### src/rtl/alu_cmd_sequencer.sv
// Command FIFO + issue/wait/respond sequencer feeding a registered 8-bit ALU.
// Optional `ALU_SEQ_STATS_EN adds a 16-bit response handshake counter (op_count).
module alu_cmd_sequencer #(
    parameter int DEPTH   = 4,
    parameter int ALU_LAT = 1
) (
    input  logic                   clock,
    input  logic                   reset,
    input  logic                   cmd_valid,
    output logic                   cmd_ready,
    input  logic [7:0]             cmd_a,
    input  logic [7:0]             cmd_b,
    input  logic [3:0]             cmd_sel,
    output logic [7:0]             A,
    output logic [7:0]             B,
    output logic [3:0]             ALU_Sel,
    input  logic [7:0]             ALU_Out,
    input  logic                   CarryOut,
    output logic                   rsp_valid,
    input  logic                   rsp_ready,
    output logic [7:0]             rsp_out,
    output logic                   rsp_carry,
    output logic [3:0]             rsp_sel,
    output logic                   busy,
    output logic [$clog2(DEPTH):0] count
`ifdef ALU_SEQ_STATS_EN
    ,
    output logic [15:0]            op_count
`endif
);

    localparam int AW = $clog2(DEPTH);
    localparam int CW = AW + 1;
    localparam int LW = $clog2(ALU_LAT + 1);

    typedef enum logic [1:0] {S_IDLE, S_WAIT, S_RESP} state_t;

    typedef struct packed {
        logic [7:0] a;
        logic [7:0] b;
        logic [3:0] sel;
    } cmd_t;

    cmd_t          mem_q [DEPTH];
    logic [AW-1:0] wr_ptr_q, wr_ptr_d;
    logic [AW-1:0] rd_ptr_q, rd_ptr_d;
    logic [CW-1:0] count_q, count_d;
    state_t        state_q, state_d;
    logic [LW-1:0] wait_q, wait_d;
    logic [7:0]    a_q, a_d, b_q, b_d;
    logic [3:0]    sel_q, sel_d;
    logic          rsp_valid_q, rsp_valid_d;
    logic [7:0]    rsp_out_q, rsp_out_d;
    logic          rsp_carry_q, rsp_carry_d;
    logic [3:0]    rsp_sel_q, rsp_sel_d;

    logic full, empty, push, pop, handshake;
    cmd_t head;

`ifdef ALU_SEQ_STATS_EN
    logic [15:0] op_count_q, op_count_d;
`endif

    always_comb begin
        full  = (count_q == CW'(DEPTH));
        empty = (count_q == '0);
        push  = cmd_valid && !full;
        head  = mem_q[rd_ptr_q];
    end

    // Only output with a combinational input: held low throughout reset.
    assign cmd_ready = reset && !full;

    always_comb begin
        state_d     = state_q;
        wait_d      = wait_q;
        a_d         = a_q;
        b_d         = b_q;
        sel_d       = sel_q;
        rsp_valid_d = rsp_valid_q;
        rsp_out_d   = rsp_out_q;
        rsp_carry_d = rsp_carry_q;
        rsp_sel_d   = rsp_sel_q;
        pop         = 1'b0;
        handshake   = 1'b0;

        unique case (state_q)
            S_IDLE: begin
                pop = !empty;
            end
            S_WAIT: begin
                if (wait_q == '0) begin
                    rsp_out_d   = ALU_Out;
                    rsp_carry_d = CarryOut;
                    rsp_sel_d   = sel_q;
                    rsp_valid_d = 1'b1;
                    state_d     = S_RESP;
                end else begin
                    wait_d = wait_q - LW'(1);
                end
            end
            S_RESP: begin
                if (rsp_ready) begin
                    handshake   = 1'b1;
                    rsp_valid_d = 1'b0;
                    state_d     = S_IDLE;
                    pop         = !empty;
                end
            end
            default: state_d = S_IDLE;
        endcase

        // Issue shares one path from IDLE and from a RESP handshake.
        if (pop) begin
            a_d     = head.a;
            b_d     = head.b;
            sel_d   = head.sel;
            wait_d  = LW'(ALU_LAT);
            state_d = S_WAIT;
        end
    end

    always_comb begin
        wr_ptr_d = push ? wr_ptr_q + AW'(1) : wr_ptr_q;
        rd_ptr_d = pop  ? rd_ptr_q + AW'(1) : rd_ptr_q;
        unique case ({push, pop})
            2'b10:   count_d = count_q + CW'(1);
            2'b01:   count_d = count_q - CW'(1);
            default: count_d = count_q;
        endcase
`ifdef ALU_SEQ_STATS_EN
        op_count_d = handshake ? op_count_q + 16'd1 : op_count_q;
`endif
    end

    always_ff @(posedge clock or negedge reset) begin
        if (!reset) begin
            state_q     <= S_IDLE;
            wait_q      <= '0;
            wr_ptr_q    <= '0;
            rd_ptr_q    <= '0;
            count_q     <= '0;
            a_q         <= '0;
            b_q         <= '0;
            sel_q       <= '0;
            rsp_valid_q <= 1'b0;
            rsp_out_q   <= '0;
            rsp_carry_q <= 1'b0;
            rsp_sel_q   <= '0;
`ifdef ALU_SEQ_STATS_EN
            op_count_q  <= '0;
`endif
        end else begin
            state_q     <= state_d;
            wait_q      <= wait_d;
            wr_ptr_q    <= wr_ptr_d;
            rd_ptr_q    <= rd_ptr_d;
            count_q     <= count_d;
            a_q         <= a_d;
            b_q         <= b_d;
            sel_q       <= sel_d;
            rsp_valid_q <= rsp_valid_d;
            rsp_out_q   <= rsp_out_d;
            rsp_carry_q <= rsp_carry_d;
            rsp_sel_q   <= rsp_sel_d;
`ifdef ALU_SEQ_STATS_EN
            op_count_q  <= op_count_d;
`endif
        end
    end

    // Storage needs no reset: entries are only read once the count says they are valid.
    always_ff @(posedge clock) begin
        if (push) begin
            mem_q[wr_ptr_q] <= {cmd_a, cmd_b, cmd_sel};
        end
    end

    assign A         = a_q;
    assign B         = b_q;
    assign ALU_Sel   = sel_q;
    assign rsp_valid = rsp_valid_q;
    assign rsp_out   = rsp_out_q;
    assign rsp_carry = rsp_carry_q;
    assign rsp_sel   = rsp_sel_q;
    assign count     = count_q;
    assign busy      = (state_q != S_IDLE) || !empty;
`ifdef ALU_SEQ_STATS_EN
    assign op_count  = op_count_q;
`endif

endmodule
### config.mk
export PLATFORM = ihp-sg13g2
export DESIGN_NAME = alu_cmd_sequencer
export DESIGN_NICKNAME = d
export VERILOG_FILES = /design/src/rtl/alu_cmd_sequencer.sv
export SDC_FILE = /design/constraint.sdc
export NUM_CORES = 1
export LEC_CHECK = 0
export ABC_AREA = 1
export BUFFER_PORTS_ARGS = -buffer_cell sg13g2_buf_2
export CORE_ASPECT_RATIO = 1.1
export CORE_MARGIN = 24
export CORE_UTILIZATION = 45
export CTS_CLUSTER_DIAMETER = 30
export DETAILED_ROUTE_END_ITERATION = 6
export PLACE_DENSITY_LB_ADDON = 0.15
export SYNTH_ARGS = -nofsm -noshare
export SYNTH_HDL_FRONTEND = slang
export SYNTH_SLANG_ARGS = --single-unit
### constraint.sdc
create_clock -name clock -period 1.1 [get_ports clock]
set_input_delay 0.275 -clock clock [delete_from_list [all_inputs] [get_ports clock]]
set_output_delay 0.275 -clock clock [all_outputs]
set_load 0.02 [all_outputs]
## After elaboration in Yosys (flattened, before gate mapping)

Memories as Yosys holds them, arrays and structs flattened. A register that Yosys moved wholly into a read port is not among the register bits.
Index checks and enable logic that the tools add are counted.

| word-level totals | value |
|---|---|
| bits of input ports | 33 |
| memories kept | 1 |
| memory bits (writable) | 80 |
| register bits | 24 |
| logic and storage cells | 56 |
| output and inout bits | 39 |

Memories:

| name | depth | width | read ports | clocked after memory_dff | write ports | line | source |
|---|---|---|---|---|---|---|---|
| mem_q | 4 | 20 | 1 | 1 | 1 | 44 | `cmd_t mem_q [DEPTH];` |

| operators by class | value |
|---|---|
| eq/ne operators | 10 |
| bitwise logic cells | 1 |
| mux-type cells | 15 |
| reduce and logical (&&, ||, !) cells | 15 |
| add/subtract/negate cells | 5 |

Operators by type and width:

| operator | count |
|---|---|
| 1-bit two-way mux | 8 |
| 2-bit nonzero test | 4 |
| 2-bit two-way mux | 3 |
| 2-bit != test (second input constant) | 3 |
| 3-bit != test (second input constant) | 2 |
| 2-bit one-hot mux with 3 select lines | 1 |
| 3-bit one-hot mux with 2 select lines | 1 |
| 3-bit AND reduction | 2 |
| 2-bit by 1-bit adder with 2-bit output (second input constant) | 2 |
| 2-bit by 1-bit equality test with 1-bit output (second input constant) | 2 |
| 2-bit equality test (second input constant) | 2 |
| 1-bit one-hot mux with 2 select lines | 2 |
| 3-bit by 1-bit adder with 3-bit output (second input constant) | 1 |
| 3-bit equality test (second input constant) | 1 |
| 1-bit zero test | 3 |
| 3-bit zero test | 1 |
| 3-bit by 1-bit subtractor with 3-bit output (second input constant) | 1 |
| 1-bit logical AND | 2 |
| 2-bit zero test | 1 |
| 2-bit AND reduction | 1 |
| 1-bit logical OR | 1 |
| 1-bit inverter | 1 |
| 1-bit subtractor (second input constant) | 1 |

## Depth between registers and ports, before layout

Gate-level depths: netlist of run 1.

| depth | value |
|---|---|
| word-level depth | 6 |
| depth in mapped cells | 8 |
| depth with buffers taken out | 7 |

## Least setup slack after synthesis of run 1

OpenSTA, ideal clock, no wires.

| timing path | value |
|---|---|
| path kind | register -> register |
| from | reg count_q[0] (netlist: count[0]) |
| to | mem mem_q[1][0] (netlist bit) |
| stages on the path, launching flop included | 7 |
| data required time | 0.974 ns |
| library setup time | 0.126 ns |
| clock period less this slack | 0.938 ns |
| arrival time | 0.812 ns |
| path buffers | 2 |
| path slack | 0.162 ns |
| path through | dfrbpq_1 -> nor2_2 -> a21oi_2 -> nand3_1 -> buf_4 -> buf_8 -> o21ai_1 |

| on the way | value |
|---|---|
| longest elaborated chain between the ends | 5 |

RTL lines:

| item | line | source |
|---|---|---|
| start: declaration | 47 | `logic [CW-1:0] count_q, count_d;` |
| start signal: assignment | 158 | `count_q <= count_d;` |
| 3-bit equality test | 65 | `full = (count_q == CW'(DEPTH));` |
| 1-bit zero test | 67 | `push = cmd_valid && !full;` |
| 1-bit logical AND | 67 |  |
| 1-bit two-way mux | 174 | `if (push) begin` |
| 1-bit two-way mux (implied by the code) | 175 | `mem_q[wr_ptr_q] <= {cmd_a, cmd_b, cmd_sel};` |
| end: declaration | 44 |  |

Every way passes these cells.

## Worst setup path after layout of run 1

| timing path | value |
|---|---|
| from | reg count_q[0] (netlist: count[0]) |
| to | out cmd_ready |

| on the way | value |
|---|---|
| longest elaborated chain between the ends | 3 |

RTL lines:

| item | line | source |
|---|---|---|
| 3-bit equality test | 65 |  |
| 1-bit zero test | 72 | `assign cmd_ready = reset && !full;` |
| 1-bit logical AND | 72 |  |
| end: declaration | 10 | `output logic cmd_ready,` |

Every way passes these cells.

==> results of run 1 <==
## worst max-delay path by stage
stage / start / end / slack, ns / cells after the start
floorplan: count[0] / mem_q[1][0] / 0.16 / 6
global placement: cmd_valid / mem_q[2][17] / -0.0007 / 7
detailed placement: cmd_valid / mem_q[2][1] / 0.006 / 7
CTS: count[2] / busy / -0.05 / 3
global route: count[0] / cmd_ready / -0.10 / 4
finish: count[0] / cmd_ready / -0.05 / 4
## power by group through the flow
stage                     clock (uW)  sequential, uW  combinational [uW]
final                           5990            9720                5490
after global routing            6290            9880                6110
after CTS                       6060            9730                5470
after detailed placement           0            9760                5360
after global placement             0            9710                5250
after floorplan                    0            9880                3310
## worst max-delay path, cell delays in order (launching register included)
cell,delay [ns]
dfrbpq_2,0.20
nor2_2,0.08
nand2_2,0.06
and2_1,0.09
buf_8,0.08
## flip-flops by register name, summed over array words and instances (netlist names), 3 cells and up
name	flops
B	8
rsp_out	8
rsp_sel	4
ALU_Sel	4
A	8
count	3
mem_q	80
## logic make-up (layout without fill, tap and decap cells)
| logic type | Yosys count | count (layout) | share of synthesized area |
|---|---|---|---|
| buffers and inverters | 112 | 294 | 0.09919 |
| DFF | 124 | 124 | 0.5930 |
| other | 1 | 80 | 0.0007085 |
| xor gates and xnor gates | 5 | 5 | 0.007085 |
| and+or+nand+nor | 154 | 154 | 0.1123 |
| muxes | 9 | 9 | 0.01594 |
| AOI/OAI and AO/OA | 193 | 193 | 0.1718 |
## layout by cell type (no fill, tap or decap)
cell type | Yosys | routed
nand2_2 | 2 | 3
buf_16 | 0 | 16
xor2_1 | 1 | 1
a21oi_2 | 1 | 1
tiehi | 1 | 80
nand3_1 | 8 | 8
inv_1 | 71 | 75
inv_2 | 1 | 1
buf_2 | 11 | 89
dfrbpq_1 | 124 | 120
nor3_1 | 2 | 1
buf_8 | 16 | 44
and2_1 | 2 | 2
nor3_2 | 0 | 1
buf_1 | 6 | 51
dfrbpq_2 | 0 | 4
nand2_1 | 115 | 114
o21ai_1 | 169 | 169
nor2_2 | 1 | 1
a21oi_1 | 22 | 22
mux2_1 | 9 | 9
buf_4 | 7 | 18
xnor2_1 | 4 | 4
a21o_1 | 1 | 1
nor2_1 | 24 | 24
## metal layers
metal	vias up	track usage	part of all wire
Metal4	2	0	0.018
Metal3	62	0.1088	0.47
Metal5	-	0	0
Metal2	1987	0.1502	0.51
Metal1	2477	-	-
## area by class of cell
class,count,share of cell area
flip-flops and latches,124,0.4526
repair buffers,169,0.1264
clock inverters,4,0.001620
clock buffers,49,0.1119
inverters,72,0.02930
multi-input cells,361,0.2349
tie cells,80,0.04321
## repair_timing
item                                    in CTS  in global routing
hold endpoints to repair                     0                  0
setup buffers                                8                 13
endpoints found under the setup margin       2                 78
resized for setup                            6                  6
hold buffers                                 0                  0
pin swaps                                    2                  2
## per-stage QoR
step	hold WS [ns]	instance area (sq um)	TNS (ns)	power [uW]
after floorplan	0.2666	10820	0	13180
after global placement	0.2771	11720	-0.0006759	14960
after detailed placement	0.2796	11720	0	15120
after CTS	0.08656	13330	-0.09662	21260
after global routing	0.08306	13440	-3.820	22290
final	0.1120	13440	-0.07665	21200
==> flow_summary_export.csv, run 1 <==
group,metric,value,unit
route,ant_nets,0,
worst_setup_path,timing.rr.start,"count[0]",
timing,hold_viol,0,
route,wl_per_cell,21.92,um
timing,relSlewSlack,0.9215,
global_route,grtUsageTotal,0.06372,
worst_setup_path,required,0.82,ns
clocking,clock_latency,0.36,ns
power_and_ir_drop,p_per_area,1578,nW/um^2
worst_setup_path,crit-reg2reg-capture,"mem_q[2][16]",
timing,setup-violations-final,2,
floorplan,rows,41,
cells_and_area,fin_util,0.6041,
min_path,min_to,"rsp_carry",
cells_and_area,seq_area,6082,sq um
cells_and_area,diodes,0,
clocking,cts_buffers,49,
cells_and_area,nFillCells,1170,
global_route,grt_pass1_wl,28.88,mm
yosys,synth_top_area_cell,"dfrbpq_1",
power_and_ir_drop,p_sw_frac,0.2608,
timing,drv_fanout,1,
outcome,violations,"max-fanout violations, negative setup slack",
timing,layout_setup_ws,-0.04513,ns
timing,timing.fmax,873.3,MHz
power_and_ir_drop,clock_power_share,0.282,
floorplan,taps,0,
route,wl_metal3,8.827,mm
place,place_inst,786,
worst_setup_path,reg2reg_slack,0,ns
min_path,min-delay-start,"CarryOut",
route,drtIter0Drc,143,
floorplan,start_util,0.4606,
yosys,netlist_area,10240,sq um
route,wl_metal4,335,um
yosys,yosysSeqAreaShare,0.5930,
floorplan,dieArea,39570,sq um
yosys,synth_top_flop_cell,"dfrbpq_1",
floorplan,die_x,191.9,um
place,hpwl,14.36,mm
timing,drv_slew,0,
floorplan,coreArea,22240,sq um
run,cap_violations,0,
worst_setup_path,worstSetupEndpointType,"output port",
cells_and_area,finalNonFillerCells,859,
yosys,yosys_warnings,1,
floorplan,die_h,206.2,um
place,gp_congestion,0.5635,
route,drc_errors,0,
worst_setup_path,start_kind,"flop",
outcome,status,"finished, violations left",
timing,worst-slew-pin-transition,0.1969,ns
route,drt-metal2-wl,9.669,mm
global_route,grt_pass1_vias,4573,
min_path,hold_class,"input port to flop",
clocking,clock-sinks,124,
worst_setup_path,cp_max_fo,4,
place,post-place-ws,0.006088,ns
yosys,synthTopCellsByCount,"o21ai_1 (169), dfrbpq_1 (124), nand2_1 (115)",
worst_setup_path,reg2regPathDepth,7,
timing,grt_setup_unrepaired,"yes",
global_route,grt_overflow,0,
power_and_ir_drop,p_seq_frac,0.459,
yosys,synth-seq-cells,124,
power_and_ir_drop,p_int,15670,uW
yosys,yosys.area.top_type_share,0.5930,
power_and_ir_drop,ir_worst_vdd,26.40,mV
min_path,min_path_cells,2,
worst_setup_path,arrival,0.87,ns
yosys,ys_types,22,
global_route,grt_max_degree,17,
route,dr.pass1.iters,4,
power_and_ir_drop,switching_power,5529,uW
yosys,syn_avg_cell_area,17.13,sq um
clocking,cts_tree,"built",
yosys,synth_area_leaders,"dfrbpq_1 (59%), o21ai_1 (15%), nand2_1 (8.1%)",
route,vias_per_cell,5.271,
yosys,yosysMostFrequentCell,"o21ai_1",
power_and_ir_drop,p_comb_frac,0.259,
yosys,synth_cells,598,
route,drt_wl_total,18.83,mm
place,port_buffers,71,
timing,skew,0.003970,ns
cells_and_area,multiInputGateArea,3157,sq um
cells_and_area,area_growth,31.17,%
floorplan,io-pin-count,72,
timing,finalCritPeriodShare,1.041,
clocking,clockBufferDepth,3,
clocking,ctsHtreeMaxLevel,5,
power_and_ir_drop,leakage,0.6456,uW
timing,fin_crit,1.145,ns
worst_setup_path,crit_type,"flop to output port",
cells_and_area,nNetsFinal,890,
clocking,path_clk_slew,0.02,ns
global_route,antenna_found_initial,0,
clocking,cts_root_buf,"buf_8",
route,vias,4528,
cells_and_area,drive_gt1_frac,0.2072,
No activity file was read; power rests on OpenSTA's default activity.
==> run 2, diff against run 1 <==
==> constraint.sdc (replaced) <==
create_clock -name clock -period 1.1 [get_ports clock]
set_input_delay 0.33 -clock clock [delete_from_list [all_inputs] [get_ports clock]]
set_output_delay 0.33 -clock clock [all_outputs]
set_load 0.02 [all_outputs]
==> flow_summary_export.csv, run 2 (same netlist as run 1, synthesis figures left out) <==
group,metric,value,unit
outcome,status,"finished, violations left",
outcome,violations,"max-fanout violations, negative setup slack",
cells_and_area,area_growth,34.25,%
cells_and_area,fin_util,0.6183,
place,post-place-ws,-0.05618,ns
worst_setup_path,timing.rr.start,"count[1]",
place,port_buffers,71,
timing,fin_crit,1.199,ns
global_route,grt_pass1_wl,29.10,mm
clocking,clock-sinks,124,
timing,skew,0.007915,ns
cells_and_area,nFillCells,1152,
min_path,min_path_cells,2,
route,dr.pass1.iters,4,
floorplan,rows,41,
route,wl_per_cell,22.07,um
timing,layout_setup_ws,-0.09908,ns
clocking,cts_tree,"built",
clocking,ctsHtreeMaxLevel,5,
route,vias,4491,
power_and_ir_drop,p_per_area,1564,nW/um^2
clocking,clock_latency,0.36,ns
worst_setup_path,worstSetupEndpointType,"output port",
global_route,grtUsageTotal,0.06427,
timing,grt_setup_unrepaired,"yes",
worst_setup_path,reg2regPathDepth,7,
floorplan,taps,0,
cells_and_area,finalNonFillerCells,853,
worst_setup_path,cp_max_fo,4,
timing,setup-violations-final,11,
timing,drv_fanout,1,
place,gp_congestion,0.5588,
worst_setup_path,reg2reg_slack,-0.02,ns
timing,finalCritPeriodShare,1.090,
min_path,min_to,"rsp_carry",
global_route,grt_pass1_vias,4734,
timing,relSlewSlack,0.9126,
clocking,clockBufferDepth,3,
clocking,path_clk_slew,0.02,ns
cells_and_area,nNetsFinal,884,
floorplan,coreArea,22240,sq um
global_route,grt_max_degree,17,
route,drt_wl_total,18.83,mm
worst_setup_path,crit_type,"flop to output port",
min_path,min-delay-start,"CarryOut",
worst_setup_path,crit-reg2reg-capture,"mem_q[1][19]",
clocking,cts_root_buf,"buf_8",
run,cap_violations,0,
cells_and_area,final_common_cell,"o21ai_1",
clocking,cts_buffers,49,
cells_and_area,drive_gt1_frac,0.2286,
cells_and_area,diodes,0,
power_and_ir_drop,ir_worst_vdd,86.41,mV
timing,timing.fmax,834.0,MHz
place,hpwl,14.03,mm
floorplan,io-pin-count,72,
floorplan,die_x,191.9,um
worst_setup_path,required,0.77,ns
timing,worst-slew-pin-transition,0.2192,ns
route,drtIter0Drc,213,
global_route,antenna_found_initial,0,
route,vias_per_cell,5.265,
min_path,hold_class,"input port to flop",
route,drc_errors,0,
floorplan,start_util,0.4606,
floorplan,die_h,206.2,um
cells_and_area,largest_reg_flops,80,
timing,drv_slew,0,
cells_and_area,regMostFlops,"mem_q",
cells_and_area,final_cell_mix,"o21ai_1 (169), dfrbpq_1 (121), nand2_1 (102)",
place,place_inst,789,
worst_setup_path,start_kind,"flop",
route,ant_nets,0,
worst_setup_path,arrival,0.87,ns
floorplan,dieArea,39570,sq um
timing,hold_viol,0,
global_route,grt_overflow,0,
power_and_ir_drop,leakage,0.6377,uW
## run 2: cell count changes in the layout (fill, tap and decap cells not counted), sizes merged
| cell | previous run | this run |
|---|---|---|
| buf | 218 | 212 |
## run 2: critical path, stage by stage (launching register included)
cell	delay, ns
dfrbpq_2	0.20
nor3_2	0.11
nand3_1	0.09
buf_2	0.12
## run 2: report_power, final
| group | switching [uW] | internal [uW] |
|---|---|---|
| logic | 3190 | 2610 |
| registers | 706 | 9010 |
| clock network | 1670 | 4310 |
## run 2: final cells by class
cell class,count,area [sq um],area share
inverter,72,393.7,0.02863
multi-input combinational,361,3201,0.2327
sequential,124,6080,0.4421
tie,80,580.6,0.04222
timing repair buffer,163,1972,0.1434
clock inverter,4,21.77,0.001583
clock buffer,49,1504,0.1094
## run 2: how the worst max path moves through the flow
stage	start	cells after the start	endpoint
6_report	count[0]	3	busy
5_1_grt	count[1]	3	busy
4_1_cts	count[2]	3	busy
3_5_place_dp	cmd_valid	7	mem_q[1][7]
3_3_place_gp	cmd_valid	7	mem_q[1][7]
2_1_floorplan	rsp_ready	8	A[0]
## run 2: routing by layer
| layer | share of wire | GRT usage | vias to the layer above | routed length (um) |
|---|---|---|---|---|
| Metal4 | 0.016 | 0 | 0 | 294 |
| Metal2 | 0.51 | 0.1490 | 1971 | 9539 |
| Metal5 | 0 | 0 | - | 0 |
| Metal1 | - | - | 2478 | - |
| Metal3 | 0.48 | 0.1117 | 42 | 8994 |
## run 2: repair_timing
action	in CTS	in global routing
gates resized for setup	5	37
pin swaps	3	10
endpoints found under the setup margin	2	74
hold buffers	0	0
setup buffers	4	7
## run 2: metrics by stage
step / setup TNS (ns) / hold WS, ns / power [uW] / cell area (sq um)
6_report: -0.3089 / 0.1604 / 21510 / 13750
5_1_grt: -1.627 / 0.1252 / 22640 / 13750
4_1_cts: -0.2648 / 0.1362 / 21250 / 13380
3_5_place_dp: -0.8659 / 0.2798 / 15140 / 11810
3_3_place_gp: -0.2663 / 0.2752 / 14990 / 11810
2_1_floorplan: 0 / 0.2666 / 13180 / 10820
==> run 3, diff against run 2 <==
- clock period: 1.1 -> 1.35 ns (I/O delays scaled with it)
==> flow_summary_export.csv, run 3 (same netlist as run 1, synthesis figures left out) <==
group,metric,value,unit
place,port_buffers,71,
power_and_ir_drop,clock_power_share,0.289,
cells_and_area,largest_reg_flops,80,
cells_and_area,area_growth,27.20,%
worst_setup_path,setup.worst_path.start,"count[0]",
clocking,path_clk_slew,0.02,ns
cells_and_area,diodes,0,
timing,drv_fanout,1,
cells_and_area,drive_gt1_frac,0.1796,
floorplan,taps,0,
floorplan,io-pin-count,72,
timing,hold_ws,0.2315,ns
global_route,grtUsageTotal,0.06420,
power_and_ir_drop,p_seq_frac,0.469,
route,drt_wl_total,18.55,mm
power_and_ir_drop,ir_worst_vdd,19.54,mV
route,vias_per_cell,5.375,
timing,timing.fmax,771.3,MHz
global_route,grt_pass1_wl,29.25,mm
cells_and_area,final_common_cell,"o21ai_1",
place,hpwl,14.08,mm
route,dr.pass1.iters,4,
worst_setup_path,cp_slowest_cell,"dfrbpq_2",
worst_setup_path,cp_max_fo,5,
timing,skew,0.01163,ns
clocking,ctsHtreeMaxLevel,5,
power_and_ir_drop,p_per_area,1295,nW/um^2
timing,drv_slew,0,
global_route,grt_util_metal3,0.1084,
clocking,clock-sinks,124,
floorplan,rows,41,
worst_setup_path,max_stage_delay,0.21,ns
floorplan,dieArea,39570,sq um
floorplan,start_util,0.4606,
worst_setup_path,arrival,0.89,ns
min_path,min-delay-start,"CarryOut",
cells_and_area,nNetsFinal,866,
place,gp_congestion,0.5647,
route,wl_per_cell,22.21,um
worst_setup_path,required,0.95,ns
global_route,top_usage_layer,"Metal2",
power_and_ir_drop,p_comb_frac,0.241,
route,ant_nets,0,
global_route,grt_pass1_vias,4686,
floorplan,coreArea,22240,sq um
cells_and_area,finalNonFillerCells,835,
min_path,hold_class,"input port to flop",
power_and_ir_drop,p_sw_frac,0.2624,
worst_setup_path,crit_type,"flop to output port",
floorplan,die_h,206.2,um
worst_setup_path,start_kind,"flop",
global_route,grt_overflow,0,
timing,worst-slew-pin-transition,0.2148,ns
cells_and_area,regMostFlops,"mem_q",
clocking,cts_root_buf,"buf_8",
clocking,cts_buffers,49,
clocking,clockBufferDepth,3,
worst_setup_path,path_cells,"nor3_2 > nand3_1 > buf_2",
route,drtIter0Drc,191,
power_and_ir_drop,switching_power,4428,uW
run,cap_violations,0,
timing,hold_viol,0,
timing,setup-violations-final,0,
timing,relSlewSlack,0.9143,
global_route,antenna_found_initial,0,
clocking,holdBufCountCts,0,
timing,finalCritPeriodShare,0.9603,
route,drc_errors,0,
clocking,clock_latency,0.37,ns
global_route,grt.metal4_usage,0,
route,vias,4488,
floorplan,die_x,191.9,um
clocking,cts_tree,"built",
place,place_inst,781,
worst_setup_path,worstSetupEndpointType,"output port",
global_route,grt_max_degree,17,
power_and_ir_drop,p_int,12450,uW
power_and_ir_drop,leakage,0.6667,uW
timing,fin_crit,1.296,ns
cells_and_area,final_cell_mix,"o21ai_1 (169), dfrbpq_1 (121), nand2_1 (114)",
global_route,use_metal2,0.1528,
outcome,status,"finished, violations left",
worst_setup_path,timing.rr.start,"count[1]",
outcome,violations,"max-fanout violations",
run 3: through the flow:
step / setup slack (ns) / cell area (sq um) / power [uW] / setup TNS, ns / utilization
floorplan: 0.3241 / 10820 / 10740 / 0 / -
global placement: 0.07555 / 11480 / 11910 / 0 / 0.5162
detailed placement: 0.04522 / 11480 / 12030 / 0 / 0.5162
CTS: 0.02113 / 13030 / 16990 / 0 / 0.5856
global route: -0.002710 / 13030 / 17790 / -0.002710 / 0.5859
finish: 0.05357 / 13030 / 16870 / 0 / 0.5859
run 3: worst paths after layout:
kind / end / slack (ns) / cells after the start
min: rsp_carry / 0.23 / 2
max in group asynchronous: B[5] / 0.65 / 3
max reg2reg: mem_q[0][0] / 0.17 / 8
max: busy / 0.05 / 3
min in group asynchronous: count[0] / 0.46 / 2
min reg2reg: mem_q[2][1] / 0.29 / 2
run 3: what timing repair did:
action / 4_1_cts / 5_1_grt
endpoints found under the setup margin: 2 / 2
cloned: 0 / 0
gates resized for setup: 3 / 2
setup buffers: 1 / 0
pin swaps: 1 / 0
run 3: power groups by stage:
stage,combinational (uW),sequential [uW],clock (uW)
after floorplan,2690,8050,0
after global routing,4610,8050,5130
after detailed placement,4080,7940,0
after global placement,4000,7910,0
final,4070,7920,4880
after CTS,4130,7930,4930
run 3: per-layer routing:
layer | vias to the layer above | wire length (um)
Metal1 | 2428 | -
Metal2 | 1983 | 9491
Metal3 | 75 | 8677
Metal4 | 2 | 357
Metal5 | - | 19
run 3: cell type report:
cell class	instances	area (sq um)
repair buffers	145	1294
clock inverters	4	21.77
clock buffers	49	1504
flip-flops and latches	124	6080
multi-input cells	361	3157
fillers	1195	9212
tie cells	80	580.6
inverters	72	393.7
run 3: critical path, delay by kind of cell, from the launching register on:
kind | cells | cell delay [ns]
buf+inv | 1 | 0.12
flops | 1 | 0.21
simple gates | 2 | 0.20
